## src/rtl/uart_link_pkg.sv

```systemverilog
// Shared types and constants for the UART link peer: byte-level FSM states
// and the oversampling tick positions used by both directions.
package uart_link_pkg;
    typedef enum logic [1:0] {IDLE, START, DATA, STOP} byte_fsm_t;

    localparam int OS_RATE     = 16;
    localparam int FRAME_BYTES = 16;
    localparam int WORD_BYTES  = 2;

    localparam logic [3:0] START_SAMPLE = 4'd7;
    localparam logic [3:0] LAST_TICK    = 4'd15;
endpackage

```

## src/rtl/uart_link_peer_rx_byte.sv

```systemverilog
// Serial receiver for one byte: rx synchroniser plus the oversampled
// start/data/stop state machine, advanced only on shared baud ticks.
module uart_rx_byte
    import uart_link_pkg::*;
#(
    parameter int SYNC_STAGES = 2
) (
    input  logic       clk,
    input  logic       rst,
    input  logic       tick,
    input  logic       rx,
    output logic [7:0] byte_data,
    output logic       byte_done,
    output logic       stop_err,
    output logic       start_det,
    output logic       fsm_idle
);
    logic [SYNC_STAGES-1:0] sync;
    logic                   rx_s;
    byte_fsm_t              state;
    logic [3:0]             tick_cnt;
    logic [2:0]             bit_idx;

    assign rx_s      = sync[SYNC_STAGES-1];
    assign fsm_idle  = (state == IDLE);
    assign start_det = fsm_idle && tick && !rx_s;

    always_ff @(posedge clk or posedge rst) begin
        if (rst) sync <= '1;
        else     sync <= {sync[SYNC_STAGES-2:0], rx};
    end

    always_ff @(posedge clk or posedge rst) begin
        if (rst) begin
            state     <= IDLE;
            tick_cnt  <= '0;
            bit_idx   <= '0;
            byte_data <= '0;
            byte_done <= 1'b0;
            stop_err  <= 1'b0;
        end else begin
            byte_done <= 1'b0;
            stop_err  <= 1'b0;
            if (tick) begin
                case (state)
                    IDLE: if (!rx_s) begin
                        state    <= START;
                        tick_cnt <= '0;
                    end
                    // A start bit that is high again at mid-bit is a glitch.
                    START: if (tick_cnt == START_SAMPLE) begin
                        tick_cnt <= '0;
                        bit_idx  <= '0;
                        state    <= rx_s ? IDLE : DATA;
                    end else begin
                        tick_cnt <= tick_cnt + 4'd1;
                    end
                    DATA: begin
                        tick_cnt <= tick_cnt + 4'd1;
                        if (tick_cnt == LAST_TICK) begin
                            byte_data[bit_idx] <= rx_s;
                            bit_idx            <= bit_idx + 3'd1;
                            if (bit_idx == 3'd7) state <= STOP;
                        end
                    end
                    STOP: begin
                        tick_cnt <= tick_cnt + 4'd1;
                        if (tick_cnt == LAST_TICK) begin
                            byte_done <= rx_s;
                            stop_err  <= !rx_s;
                            state     <= IDLE;
                        end
                    end
                    default: state <= IDLE;
                endcase
            end
        end
    end
endmodule

```

## src/rtl/uart_link_peer.sv

```systemverilog
// Far-end UART endpoint: assembles 16-byte received frames into one word and
// serialises 16-bit words low byte first, using its own oversampled baud tick.
module uart_link_peer
    import uart_link_pkg::*;
#(
    parameter int TIMEOUT_BITS = 32,
    parameter int SYNC_STAGES  = 2
) (
    input  logic                     clk,
    input  logic                     rst,
    input  logic [15:0]              baud_divisor,
    input  logic                     rx,
    output logic                     tx,
    output logic [8*FRAME_BYTES-1:0] frame_data,
    output logic                     frame_valid,
    input  logic                     frame_ready,
    input  logic [8*WORD_BYTES-1:0]  word_data,
    input  logic                     word_valid,
    output logic                     word_ready,
    output logic                     frame_err,
    output logic                     overrun,
    output logic                     rx_busy
);
    localparam int TO_TICKS = TIMEOUT_BITS * OS_RATE;
    localparam int TO_W     = $clog2(TO_TICKS + 1);
    localparam int SEL_W    = (WORD_BYTES > 1) ? $clog2(WORD_BYTES) : 1;
    localparam logic [SEL_W-1:0] LAST_SEL = SEL_W'(WORD_BYTES - 1);

    logic [15:0] div_cnt;
    logic [15:0] div_cur;
    logic        tick;

    // The divisor is sampled at each wrap so a change never shortens a tick.
    assign tick = (div_cnt >= div_cur);

    always_ff @(posedge clk or posedge rst) begin
        if (rst) begin
            div_cnt <= '0;
            div_cur <= '0;
        end else if (tick) begin
            div_cnt <= '0;
            div_cur <= baud_divisor;
        end else begin
            div_cnt <= div_cnt + 16'd1;
        end
    end

    logic [7:0] rx_byte;
    logic       byte_done;
    logic       stop_err;
    logic       start_det;
    logic       rx_idle;

    uart_rx_byte #(.SYNC_STAGES(SYNC_STAGES)) u_rx (
        .clk       (clk),
        .rst       (rst),
        .tick      (tick),
        .rx        (rx),
        .byte_data (rx_byte),
        .byte_done (byte_done),
        .stop_err  (stop_err),
        .start_det (start_det),
        .fsm_idle  (rx_idle)
    );

    logic [3:0]                     byte_cnt;
    logic [8*(FRAME_BYTES-1)-1:0]   assembly;
    logic [TO_W-1:0]                to_cnt;
    logic                           to_counting;
    logic                           to_fire;

    assign rx_busy     = (byte_cnt != 4'd0);
    assign to_counting = rx_busy && rx_idle && !start_det;
    assign to_fire     = to_counting && tick && (to_cnt == TO_W'(TO_TICKS - 1));

    always_ff @(posedge clk or posedge rst) begin
        if (rst) begin
            byte_cnt    <= '0;
            assembly    <= '0;
            frame_data  <= '0;
            frame_valid <= 1'b0;
            frame_err   <= 1'b0;
            overrun     <= 1'b0;
            to_cnt      <= '0;
        end else begin
            frame_err <= 1'b0;
            overrun   <= 1'b0;
            if (frame_valid && frame_ready) frame_valid <= 1'b0;

            if (byte_done) begin
                if (byte_cnt == 4'(FRAME_BYTES - 1)) begin
                    byte_cnt <= '0;
                    // Acceptance in this same cycle frees the output for the new frame.
                    if (!frame_valid || frame_ready) begin
                        frame_data  <= {rx_byte, assembly};
                        frame_valid <= 1'b1;
                    end else begin
                        overrun <= 1'b1;
                    end
                end else begin
                    assembly[8*byte_cnt +: 8] <= rx_byte;
                    byte_cnt                  <= byte_cnt + 4'd1;
                end
            end else if (stop_err || to_fire) begin
                frame_err <= 1'b1;
                byte_cnt  <= '0;
            end

            if (!to_counting)  to_cnt <= '0;
            else if (to_fire)  to_cnt <= '0;
            else if (tick)     to_cnt <= to_cnt + 1'b1;
        end
    end

    byte_fsm_t                tx_state;
    logic [3:0]               tx_tick_cnt;
    logic [2:0]               tx_bit;
    logic [SEL_W-1:0]         tx_sel;
    logic [8*WORD_BYTES-1:0]  tx_word;
    logic [7:0]               tx_byte;

    assign tx_byte = tx_word[8*tx_sel +: 8];

    always_ff @(posedge clk or posedge rst) begin
        if (rst) begin
            tx_state    <= IDLE;
            tx_tick_cnt <= '0;
            tx_bit      <= '0;
            tx_sel      <= '0;
            tx_word     <= '0;
            tx          <= 1'b1;
            word_ready  <= 1'b1;
        end else begin
            case (tx_state)
                IDLE: if (word_valid && word_ready) begin
                    tx_word     <= word_data;
                    tx_sel      <= '0;
                    tx_tick_cnt <= '0;
                    tx          <= 1'b0;
                    word_ready  <= 1'b0;
                    tx_state    <= START;
                end
                START: if (tick) begin
                    tx_tick_cnt <= tx_tick_cnt + 4'd1;
                    if (tx_tick_cnt == LAST_TICK) begin
                        tx_bit   <= '0;
                        tx       <= tx_byte[0];
                        tx_state <= DATA;
                    end
                end
                DATA: if (tick) begin
                    tx_tick_cnt <= tx_tick_cnt + 4'd1;
                    if (tx_tick_cnt == LAST_TICK) begin
                        if (tx_bit == 3'd7) begin
                            tx       <= 1'b1;
                            tx_state <= STOP;
                        end else begin
                            tx_bit <= tx_bit + 3'd1;
                            tx     <= tx_byte[tx_bit + 3'd1];
                        end
                    end
                end
                // Bytes of one word go back to back with no idle gap.
                STOP: if (tick) begin
                    tx_tick_cnt <= tx_tick_cnt + 4'd1;
                    if (tx_tick_cnt == LAST_TICK) begin
                        if (tx_sel != LAST_SEL) begin
                            tx_sel   <= tx_sel + 1'b1;
                            tx       <= 1'b0;
                            tx_state <= START;
                        end else begin
                            word_ready <= 1'b1;
                            tx_state   <= IDLE;
                        end
                    end
                end
                default: tx_state <= IDLE;
            endcase
        end
    end
endmodule
```

## config.mk

```make
export PLATFORM = asap7
export DESIGN_NAME = uart_link_peer
export DESIGN_NICKNAME = d
export VERILOG_FILES = /design/src/rtl/uart_link_pkg.sv /design/src/rtl/uart_link_peer_rx_byte.sv /design/src/rtl/uart_link_peer.sv
export SDC_FILE = /design/constraint.sdc
export NUM_CORES = 1
export LEC_CHECK = 0
export BUFFER_PORTS_ARGS = -buffer_cell BUFx2_ASAP7_75t_R
export CAP_MARGIN = 20
export CORE_MARGIN = 2
export CORE_UTILIZATION = 50
export CORNER = WC
export DETAILED_ROUTE_END_ITERATION = 8
export PLACE_DENSITY = 0.7
export SLEW_MARGIN = 20
export SYNTH_ARGS = -nofsm -noshare
export SYNTH_HDL_FRONTEND = slang
export SYNTH_SLANG_ARGS = --single-unit
```

## constraint.sdc

```tcl
# times in ps, capacitances in fF
create_clock -name clk -period 6880 [get_ports clk]
set_input_delay 688 -clock clk [delete_from_list [all_inputs] [get_ports clk]]
set_output_delay 688 -clock clk [all_outputs]
set_load 1 [all_outputs]
```

# == After elaboration in Yosys (flattened, before gate mapping) ==
# Cells that the tools add are included.
# classes
n_addsub,9
magnitude_cmp,4
eq_ne,31
shift,3
mux,78
bitwise,1
n_reduce_logical,36
# ops
operator,n
$bwmux 120,1
$shift 8x34->120 const A,1
$shiftx 8x34->120,1
$neg 7->34,1
$mux 1,33
$mux 10,3
$mux 2,14
$mux 4,7
$ne 2x2->1 const B,12
$mux 3,7
$add 16x1->16 const B,1
$ge 16x16->1,1
$mux 16,1
$pmux 2 s4,2
$reduce_and 8->1,2
$shiftx 16x5->8,1
$add 4x1->4 const B,3
$eq 4x4->1 const B,3
$pmux 3 s2,2
$pmux 4 s3,1
$reduce_and 6->1,2
$add 10x1->10 const B,1
$eq 10x9->1 const B,1
$ne 2x1->1 const B,5
28 further kinds,56
# word_totals
regBits,346
output_inout_bits,134
wordCells,185

# == Logic depth before layout (Yosys ltp) ==
# Gate-level depths: netlist of run 1.
# depth
depth_word,10
mapped_depth,10

# == Cells and area by module ==
# Synthesis of run 1 repeated with hierarchy kept, for this count alone.
# unflattened
hier_cells,1526
hier_area_um2,231.953
# modules_own_cells
module,n_inst,cells_per_inst,area_per_inst_um2,seq_area_each_um2
uart_link_peer,1,1396,214.530,123.201
uart_rx_byte,1,130,17.423,7.961

# == Worst setup path after synthesis of run 1 ==
# Ideal clock, no wire load.
# synth_path
path_kind,input to register
from,input port frame_ready
to,register frame_data[10]
setup_ps,34.1
t_arrival_ps,889.6
t_required_ps,6845.9
setup_slack_ps,5956.2
path_stages,6
cell_sequence,NOR2x1 NOR2x1 BUFx2 BUFx2 NAND2x1 OA21x2
# synth_between
elab_chain_cells,2
# synth_lines
element,line,rtl
"start, declared",uart_link_peer.sv:16,"input logic frame_ready,"
$logic_or 1x1->1,uart_link_peer.sv:94,if (!frame_valid || frame_ready) begin
$reduce_and 3->1 (no line),n/a,
"end signal, assigned",uart_link_peer.sv:95,"frame_data <= {rx_byte, assembly};"
"end, declared",uart_link_peer.sv:14,"output logic [8*FRAME_BYTES-1:0] frame_data,"
# No other way between the ends.
# A chain may end at the register's enable or synchronous reset.

# == Final worst setup path of run 1 ==
# layout_path
from,input port frame_ready
to,register frame_data[7]
# The elaborated chain is that of the path after synthesis.

==> results of run 1 <==
## synthesized netlist by cell type (all sizes together)
cell	instances	area, sq um
AO32	3	0.350
NAND2	218	19.1
OAI21	54	6.30
TIEHI	1	0.0437
AO21	51	4.46
BUF	91	6.69
AOI21	51	5.95
OAI22	4	0.583
DFFASRHQN	346	131
MAJ	1	0.131
OA22	2	0.292
AO211	3	0.700
OR5	11	1.28
OR2	24	2.10
AO33	1	0.146
OA21	187	19.1
OR4	14	1.43
XOR2	2	0.321
OA211	12	1.40
AO31	1	0.233
AO221	3	0.437
INV	202	8.84
NOR2	52	4.61
AND2	64	5.60
AND3	42	3.67
AND4	22	2.25
AOI221	1	0.204
AOI211	2	0.350
OA31	5	1.09
XNOR2	15	2.45
OA222	1	0.175
OR3	55	4.81
AO22	7	0.919
AO222	1	0.175
AND5	8	0.933
## worst register-to-register path, stage by stage, from the launching register on
cell and delay [ps]:
DFFASRHQNx1 98, BUFx2 80, OR3x1 99, OR2x2 63, NOR2x1 23, BUFx5 100
BUFx5 169, BUFx5 163, OA21x2 127
## state kept, by name, summed over array words and instances (netlist names), 3 cells and up
name and count:
assembly 120, byte_cnt 4, u_rx.byte_data 8, u_rx.tick_cnt 4, u_rx.bit_idx 3, frame_data 128, div_cnt 16, tx_word 16
to_cnt 10, tx_bit 3, tx_tick_cnt 4, div_cur 16
## area by class of cell
cell class	count	share of cell area
tap	160	0.0170
sequential	346	0.478
multi-input combinational	917	0.334
clock buffer	29	0.0285
timing repair buffer	190	0.0528
tie	346	0.0552
clock inverter	7	0.00218
inverter	202	0.0324
## metal layers
| layer | vias up | GRT usage | share of wire |
|---|---|---|---|
| M7 | - | 0 | 0 |
| M6 | 0 | 0 | 0 |
| M5 | 0 | 0.0120 | 0.025 |
| M4 | 134 | 0.0177 | 0.083 |
| M3 | 824 | 0.171 | 0.51 |
| M2 | 8619 | 0.196 | 0.39 |
| M1 | 5646 | - | - |
## cell families after synthesis
family          count (synthesis)  share of synthesized area
simple gates                  510                      0.192
compound gates                389                      0.180
buf+inv                       293                     0.0652
flops                         346                      0.551
xor+xnor                       17                     0.0116
fa+ha+maj                       1                   0.000551
other cells                     1                   0.000184
## stage by stage
| stage | worst slack (ps) | cells | power, mW | hold WS, ps |
|---|---|---|---|---|
| global route | 5657 | 2197 | 0.0869 | 71.5 |
| global placement | 5580 | 2157 | 0.0495 | 68.8 |
| finish | 5651 | 2197 | 0.0841 | 68.4 |
| floorplan | 4089 | 1902 | 0.0476 | 67.2 |
| detailed placement | 5584 | 2159 | 0.0497 | 68.6 |
| CTS | 5716 | 2195 | 0.0848 | 68.4 |
## power by group
group | switching, mW | internal, mW
clock network | 0.0160 | 0.0190
logic | 0.00540 | 0.00518
registers | 0.00158 | 0.0343
## final timing paths
path	startpoint	slack, ps	endpoint	depth (start not counted)
min in group asynchronous	rst	609	tx_word[7]	2
worst max-delay path	frame_ready	5651	frame_data[7]	7
worst min-delay path	u_rx.sync[0]	68	u_rx.sync[1]	1
max in group asynchronous	rst	5994	word_ready	3
worst max register to register	byte_cnt[3]	5924	frame_data[14]	8
worst min register to register	u_rx.sync[0]	68	u_rx.sync[1]	1
==> run metrics, run 1 <==
outcome complete, no violations; TritonCTS clock tree done; all-layer global routing usage 0.0814; Crit-path slowest cell BUFx5; MaxCap Viol Count 0; die area 667 sq um; drt wl/cell 2.12 um; CP delay by family, top buffers and inverters; global route overflow 0; Critical Path RT 6970 ps; fin util 0.583; Worst slew margin 0.155; FP Rows 80; Initial Util 0.507; cells after synthesis 1557; via count 15200; worst path bufs/invs 4; Post CTS Setup Buffer Count 0; post-detail-place hpwl 3.33 mm; port bufs 170; vias in the first global route 13500; WL M3 2.35 mm; Worst setup EP type flip-flop; flops & latches, synth 346; DR iter-0 viols 372; first-pass GRT wire length 7.31 mm; fmax 813 MHz; Bufs on Longest Clock Path 3; Data arrival, critical path 1320 ps; VDD IR max 0.000230 V; Die Y 25.8 um; Syn Area/Cell 0.153 sq um; CP Launch Type input port; critical path start-end classification in -> reg; Hold Path Class reg -> reg; CTS Buf Count 20; largest net degree at the start of global routing 77; yosys warns 1; fin area 274 sq um; Inserted Diodes 0; fin crit share 0.179; post_cts resized 0; P&R area growth vs syn 15.1%; io pins 171; Reg clk slew, reported paths 23 ps; drt drc 0; hold-fix buffers at CTS 0; share of the yosys chip area belonging to registers 0.551; area of the mapped netlist 238 sq um; minimum clock period 1229 ps; H-tree levels 1; most frequent cells in the layout 346 x DFFASRHQNx1, 346 x TIEHIx1, 218 x NAND2x1, 201 x INVx1, 187 x OA21x2; Crit path top cell by count BUFx5; core area 470 sq um; worst path cell trace BUFx2, NOR2x1, NOR2x1, BUFx5, BUFx5, BUFx5, OA21x2; DIE WIDTH 25.8 um; Slew Viols, Final 0; final net count 2060; multi-input logic area 91.5 sq um; Lkg Pwr 2700 nW; crit-path max FO 76; final antenna-violating net count 0; DR pass1 iterations 4; Final Skew 12.8 ps; Layout fillers 2496; gpl congestion 0.546; routed wl M4 384 um; clock root buffer BUFx8; final hold vios 0; Post-Route WL 4.65 mm; RSZ-0062 raised after global routing false; Placed Area 265 sq um; routed vias/inst 6.93; register area 131 sq um; final setup vio count 0; share of cells above drive strength 1 0.267; Skew-Pair Late Insertion Delay 130 ps; M2 Wirelength 1.80 mm; pwr dens 307 mW/mm^2; Worst-Margin Slew 270 ps; synth unique cells 38; slowest stage delay, CP 135 ps; setup_tns 0 ps; TritonCTS Sinks 346
(Power assumes the default switching activity.)
==> run 2, diff against run 1 <==
==> constraint.sdc (replaced) <==
# times in ps, capacitances in fF
create_clock -name clk -period 1160 [get_ports clk]
set_input_delay 116 -clock clk [delete_from_list [all_inputs] [get_ports clk]]
set_output_delay 116 -clock clk [all_outputs]
set_load 1 [all_outputs]
==> run 2 against run 1 <==
First-iteration DRC count is 17% higher. Routed wire length grew 1.9%. Sequential power rose to 5.8 times the previous value. Largest power group unchanged.
==> run metrics, run 2 (same netlist as run 1, synthesis figures left out) <==
outcome complete, no violations; M3 GRT Util 0.176; Data arrival, critical path 841 ps; fin util 0.587; routed vias/inst 6.97; Clk network pwr share 0.416; Crit-path slowest cell BUFx3; GR Util M2 0.193; gpl congestion 0.557; Post-Route WL 4.74 mm; biggest regs frame_data x128, assembly x120; io pins 171; overall power 478 uW; FP Rows 80; worst path cell trace XNOR2x2, AND2x2, AO32x1, AO221x1, AO31x2, BUFx3, AND5x1, AO211x2; post-place setup slack 429 ps; minimum clock period 742 ps; final std cells w/o fill 2201; Worst setup EP type flip-flop; DR pass1 iterations 4; Skew-Pair Late Insertion Delay 137 ps; post-detail-place hpwl 3.35 mm; critical path start-end classification reg -> reg; Sw Pwr 139 uW; die area 667 sq um; vias in the first global route 13900; Placed Area 266 sq um; Hold Path Class in -> reg; final antenna-violating net count 0; largest net degree at the start of global routing 96; CTS Buf Count 20; first-pass GRT wire length 7.48 mm; drt wl/cell 2.15 um; worst hold slack 9.97 ps; DIE WIDTH 25.8 um; crit-path max FO 50; MaxCap Viol Count 0; Slew Viols, Final 0; Combinational Power Share 0.138; core area 470 sq um; M4 Use GR 0.0221; dpl cells 2159; fin area 276 sq um; Largest register FFs 128; fin crit share 0.640; Critical Path RT 1259 ps; DR iter-0 viols 437; slowest stage delay, CP 140 ps; port bufs 170; TritonCTS clock tree done; Inserted Diodes 0; most frequent cells in the layout 346 x DFFASRHQNx1, 346 x TIEHIx1, 218 x NAND2x1, 201 x INVx1, 187 x OA21x2; global route overflow 0; via count 15300; Lkg Pwr 2750 nW; P_int 336 uW; RSZ-0062 raised after global routing false; Post CTS Setup Buffer Count 0; final net count 2065; Die Y 25.8 um; Final Skew 18.4 ps; pwr dens 1730 mW/mm^2; H-tree levels 1; TritonCTS Sinks 346; Worst-Margin Slew 238 ps; Bufs on Longest Clock Path 3; VDD IR max 0.00136 V; Worst slew margin 0.257; gr busiest metal M2; final hold vios 0; fmax 1350 MHz; all-layer global routing usage 0.0830; drt drc 0; final setup vio count 0; final setup margin 418 ps; Net Sw Frac 0.291; Reg power frac 0.446; largest register by flop count frame_data; CP Launch Type flip-flop; P&R area growth vs syn 15.8%; clock root buffer BUFx8; Reg clk slew, reported paths 25 ps; Initial Util 0.507; setup_tns 0 ps; share of cells above drive strength 1 0.268
## run 2: changes by cell type in the layout (fill, tap and decap cells not counted), sizes merged
cell     previous run  this run
CKINVDC             0         2
INV               209       208
BUF               219       222
## run 2: final timing paths
kind,from,endpoint,slack [ps],cells after the start
hold / removal,rx,u_rx.sync[0],10,2
hold reg to reg,u_rx.sync[0],u_rx.sync[1],70,1
min in group asynchronous,rst,tx_word[10],11,2
setup reg to reg,div_cnt[11],u_rx.bit_idx[2],418,8
max in group asynchronous,rst,frame_data[112],900,5
setup / recovery,div_cnt[11],u_rx.bit_idx[2],418,8
## run 2: cell type report
cell class                 count  area (sq um)
clock buffer                  27          6.95
clock inverter                 8          1.24
fill                        2449           194
inverter                     202          8.98
multi-input combinational    917          91.5
sequential                   346           131
tap                          160          4.67
tie                          346          15.1
timing repair buffer         195          16.2
## run 2: critical path, delay by kind of cell (launching register included)
| kind | cells | cell delay (ps) |
|---|---|---|
| buffers and inverters | 1 | 140 |
| and+or+nand+nor | 2 | 121 |
| xor gates and xnor gates | 1 | 59 |
| AOI/OAI and AO/OA | 4 | 241 |
| DFF | 1 | 135 |
## run 2: layer usage
| layer | vias up | wire length (um) |
|---|---|---|
| M7 | - | 0 |
| M6 | 0 | 0 |
| M5 | 0 | 125 |
| M4 | 143 | 433 |
| M3 | 810 | 2420 |
| M2 | 8736 | 1760 |
| M1 | 5656 | - |
## run 2: power by group through the flow
stage               clock [mW]  sequential, mW  combinational, mW
detailed placement           0           0.217             0.0649
finish                   0.199           0.213             0.0660
floorplan                    0           0.217             0.0515
global placement             0           0.217             0.0642
CTS                      0.202           0.213             0.0653
global route             0.209           0.214             0.0704
## run 2: repair_timing
item / 4_1_cts / 5_1_grt
hold buffers: 2 / 0
resized for setup: 0 / 0
hold endpoints to repair: 2 / 0
==> run 3, diff against run 2 <==
--- a/config.mk
+++ b/config.mk
@@ -11,7 +11,7 @@
 export CORE_UTILIZATION = 50
 export CORNER = WC
 export DETAILED_ROUTE_END_ITERATION = 8
-export PLACE_DENSITY = 0.7
+export PLACE_DENSITY = 0.72
 export SLEW_MARGIN = 20
 export SYNTH_ARGS = -nofsm -noshare
 export SYNTH_HDL_FRONTEND = slang
==> constraint.sdc (replaced) <==
# times in ps, capacitances in fF
create_clock -name clk -period 615 [get_ports clk]
set_input_delay 61.5 -clock clk [delete_from_list [all_inputs] [get_ports clk]]
set_output_delay 61.5 -clock clk [all_outputs]
set_load 1 [all_outputs]
==> run 3 against run 2 <==
Sequential power rose by 88%. Count of clock-buffer cells in the layout rose by 5. Combinational power rose by 97%. Worst setup slack got worse by 380 ps. Die area did not move.
==> run metrics, run 3 (same netlist as run 1, synthesis figures left out) <==
fmax 1720 MHz; global route overflow 0; Crit path top cell by count OA211x2; final setup vio count 0; largest register by flop count frame_data; Data arrival, critical path 681 ps; outcome complete, no violations; port bufs 170; worst path cell trace XNOR2x1, OA211x2, OA211x2, AOI221x1, OA31x2, BUFx5, AND2x2, AO21x1; critical path start-end classification reg -> reg; final net count 2156; TritonCTS Sinks 346; pwr dens 3280 mW/mm^2; final hold vios 0; all-layer global routing usage 0.0830; via count 15700; Bufs on Longest Clock Path 3; core area 470 sq um; largest net degree at the start of global routing 95; drt drc 0; fin crit share 0.946; FP Rows 80; vias in the first global route 14200; clock root buffer BUFx8; Critical R2R Capture div_cur[6]; Worst setup EP type flip-flop; Post CTS Setup Buffer Count 0; Lkg Pwr 2850 nW; TritonCTS clock tree done; critical path startpoint div_cur[14]; fin util 0.601; Hold Path Class in -> reg; Layout fillers 2396; cells on worst reg2reg path 8; Worst-Margin Slew 219 ps; VDD IR max 0.00319 V; hold path startpoint frame_ready; Hold Path End overrun; most frequent cells in the layout 346 x DFFASRHQNx1, 346 x TIEHIx1, 268 x BUFx2, 218 x NAND2x1, 201 x INVx1; Die Y 25.8 um; Final Skew 15.6 ps; worst reg2reg path startpoint div_cur[14]; Crit-path slowest cell DFFASRHQNx1; H-tree levels 1; Reg clk slew, reported paths 23 ps; P&R area growth vs syn 18.7%; DR iter-0 viols 381; die area 667 sq um; slowest stage delay, CP 112 ps; Skew-Pair Late Insertion Delay 133 ps; CTS Buf Count 20; drt wl/cell 2.09 um; worst hold path depth 5; DIE WIDTH 25.8 um; reg2reg setup slack 33 ps; RSZ-0062 raised after global routing false; crit-path max FO 26; setup_tns 0 ps; Slew Viols, Final 0; Worst slew margin 0.316; CP Launch Type flip-flop; post-detail-place hpwl 3.44 mm; Largest register FFs 128; Critical Path RT 714 ps; biggest regs frame_data x128, assembly x120; share of cells above drive strength 1 0.300; Post-Route WL 4.78 mm; Inserted Diodes 0; gpl congestion 0.564; final antenna-violating net count 0; io pins 171; routed vias/inst 6.84; MaxCap Viol Count 0; DR pass1 iterations 6; minimum clock period 582 ps; first-pass GRT wire length 7.49 mm; Initial Util 0.507
[run 3: cell types whose count changed in the layout (fill, tap and decap cells not counted), moves of 2 or more]
cell / before / now
BUFx2: 182 / 268
BUFx6f: 3 / 8
BUFx16f: 20 / 18
INVx4: 2 / 0
BUFx3: 3 / 6
BUFx8: 5 / 7
BUFx10: 2 / 6
[run 3: critical path, delay by kind of cell, from the launching register on]
family | cells | cell delay [ps]
simple gates | 1 | 44
flops | 1 | 112
xor+xnor | 1 | 41
buf+inv | 1 | 76
compound gates | 5 | 261
[run 3: routing by layer]
layer / track usage / wire length, um
M2: 0.194 / 1760
M7: 0 / 0
M6: 0 / 0
M3: 0.180 / 2520
M5: 0.0119 / 109
M4: 0.0170 / 390
[run 3: final cells by class]
type / count / area (sq um) / area share
Clock buffer: 32 / 8.05 / 0.0285
Clock inverter: 4 / 0.875 / 0.00309
Inverter: 202 / 9.01 / 0.0319
Multi-Input combinational cell: 917 / 91.5 / 0.324
Sequential cell: 346 / 131 / 0.464
Tap cell: 160 / 4.67 / 0.0165
Tie cell: 346 / 15.1 / 0.0535
Timing Repair Buffer: 286 / 22.3 / 0.0789
[run 3: worst max path at each step]
stage	to	slack, ps
after floorplan	tx	22
after global placement	tx_tick_cnt[1]	54
after detailed placement	tx_tick_cnt[1]	42
after CTS	div_cur[6]	38
after global routing	div_cur[11]	16
final	div_cur[6]	33
[run 3: timing repair]
action	CTS	global route
hold endpoints to repair	114	0
gates resized for setup	0	0
hold buffers	70	0
[run 3: through the flow]
stage | std cells | instance area, sq um | total power [mW] | worst slack [ps] | hold WS, ps
6_report | 2293 | 283 | 0.926 | 33.4 | 7.77
4_1_cts | 2291 | 282 | 0.931 | 37.8 | 1.19
3_3_place_gp | 2179 | 267 | 0.530 | 53.9 | 68.7
3_5_place_dp | 2185 | 268 | 0.531 | 42.1 | 68.7
5_1_grt | 2293 | 283 | 0.956 | 15.9 | 1.37
2_1_floorplan | 1902 | 253 | 0.503 | 22.2 | 42.6
[run 3: power breakdown]
group	internal [mW]	leakage, nW	switching (mW)
Sequential	0.383	746	0.0165
Combinational	0.0639	1920	0.0645
Clock	0.217	179	0.178
Total	0.664	2850	0.259
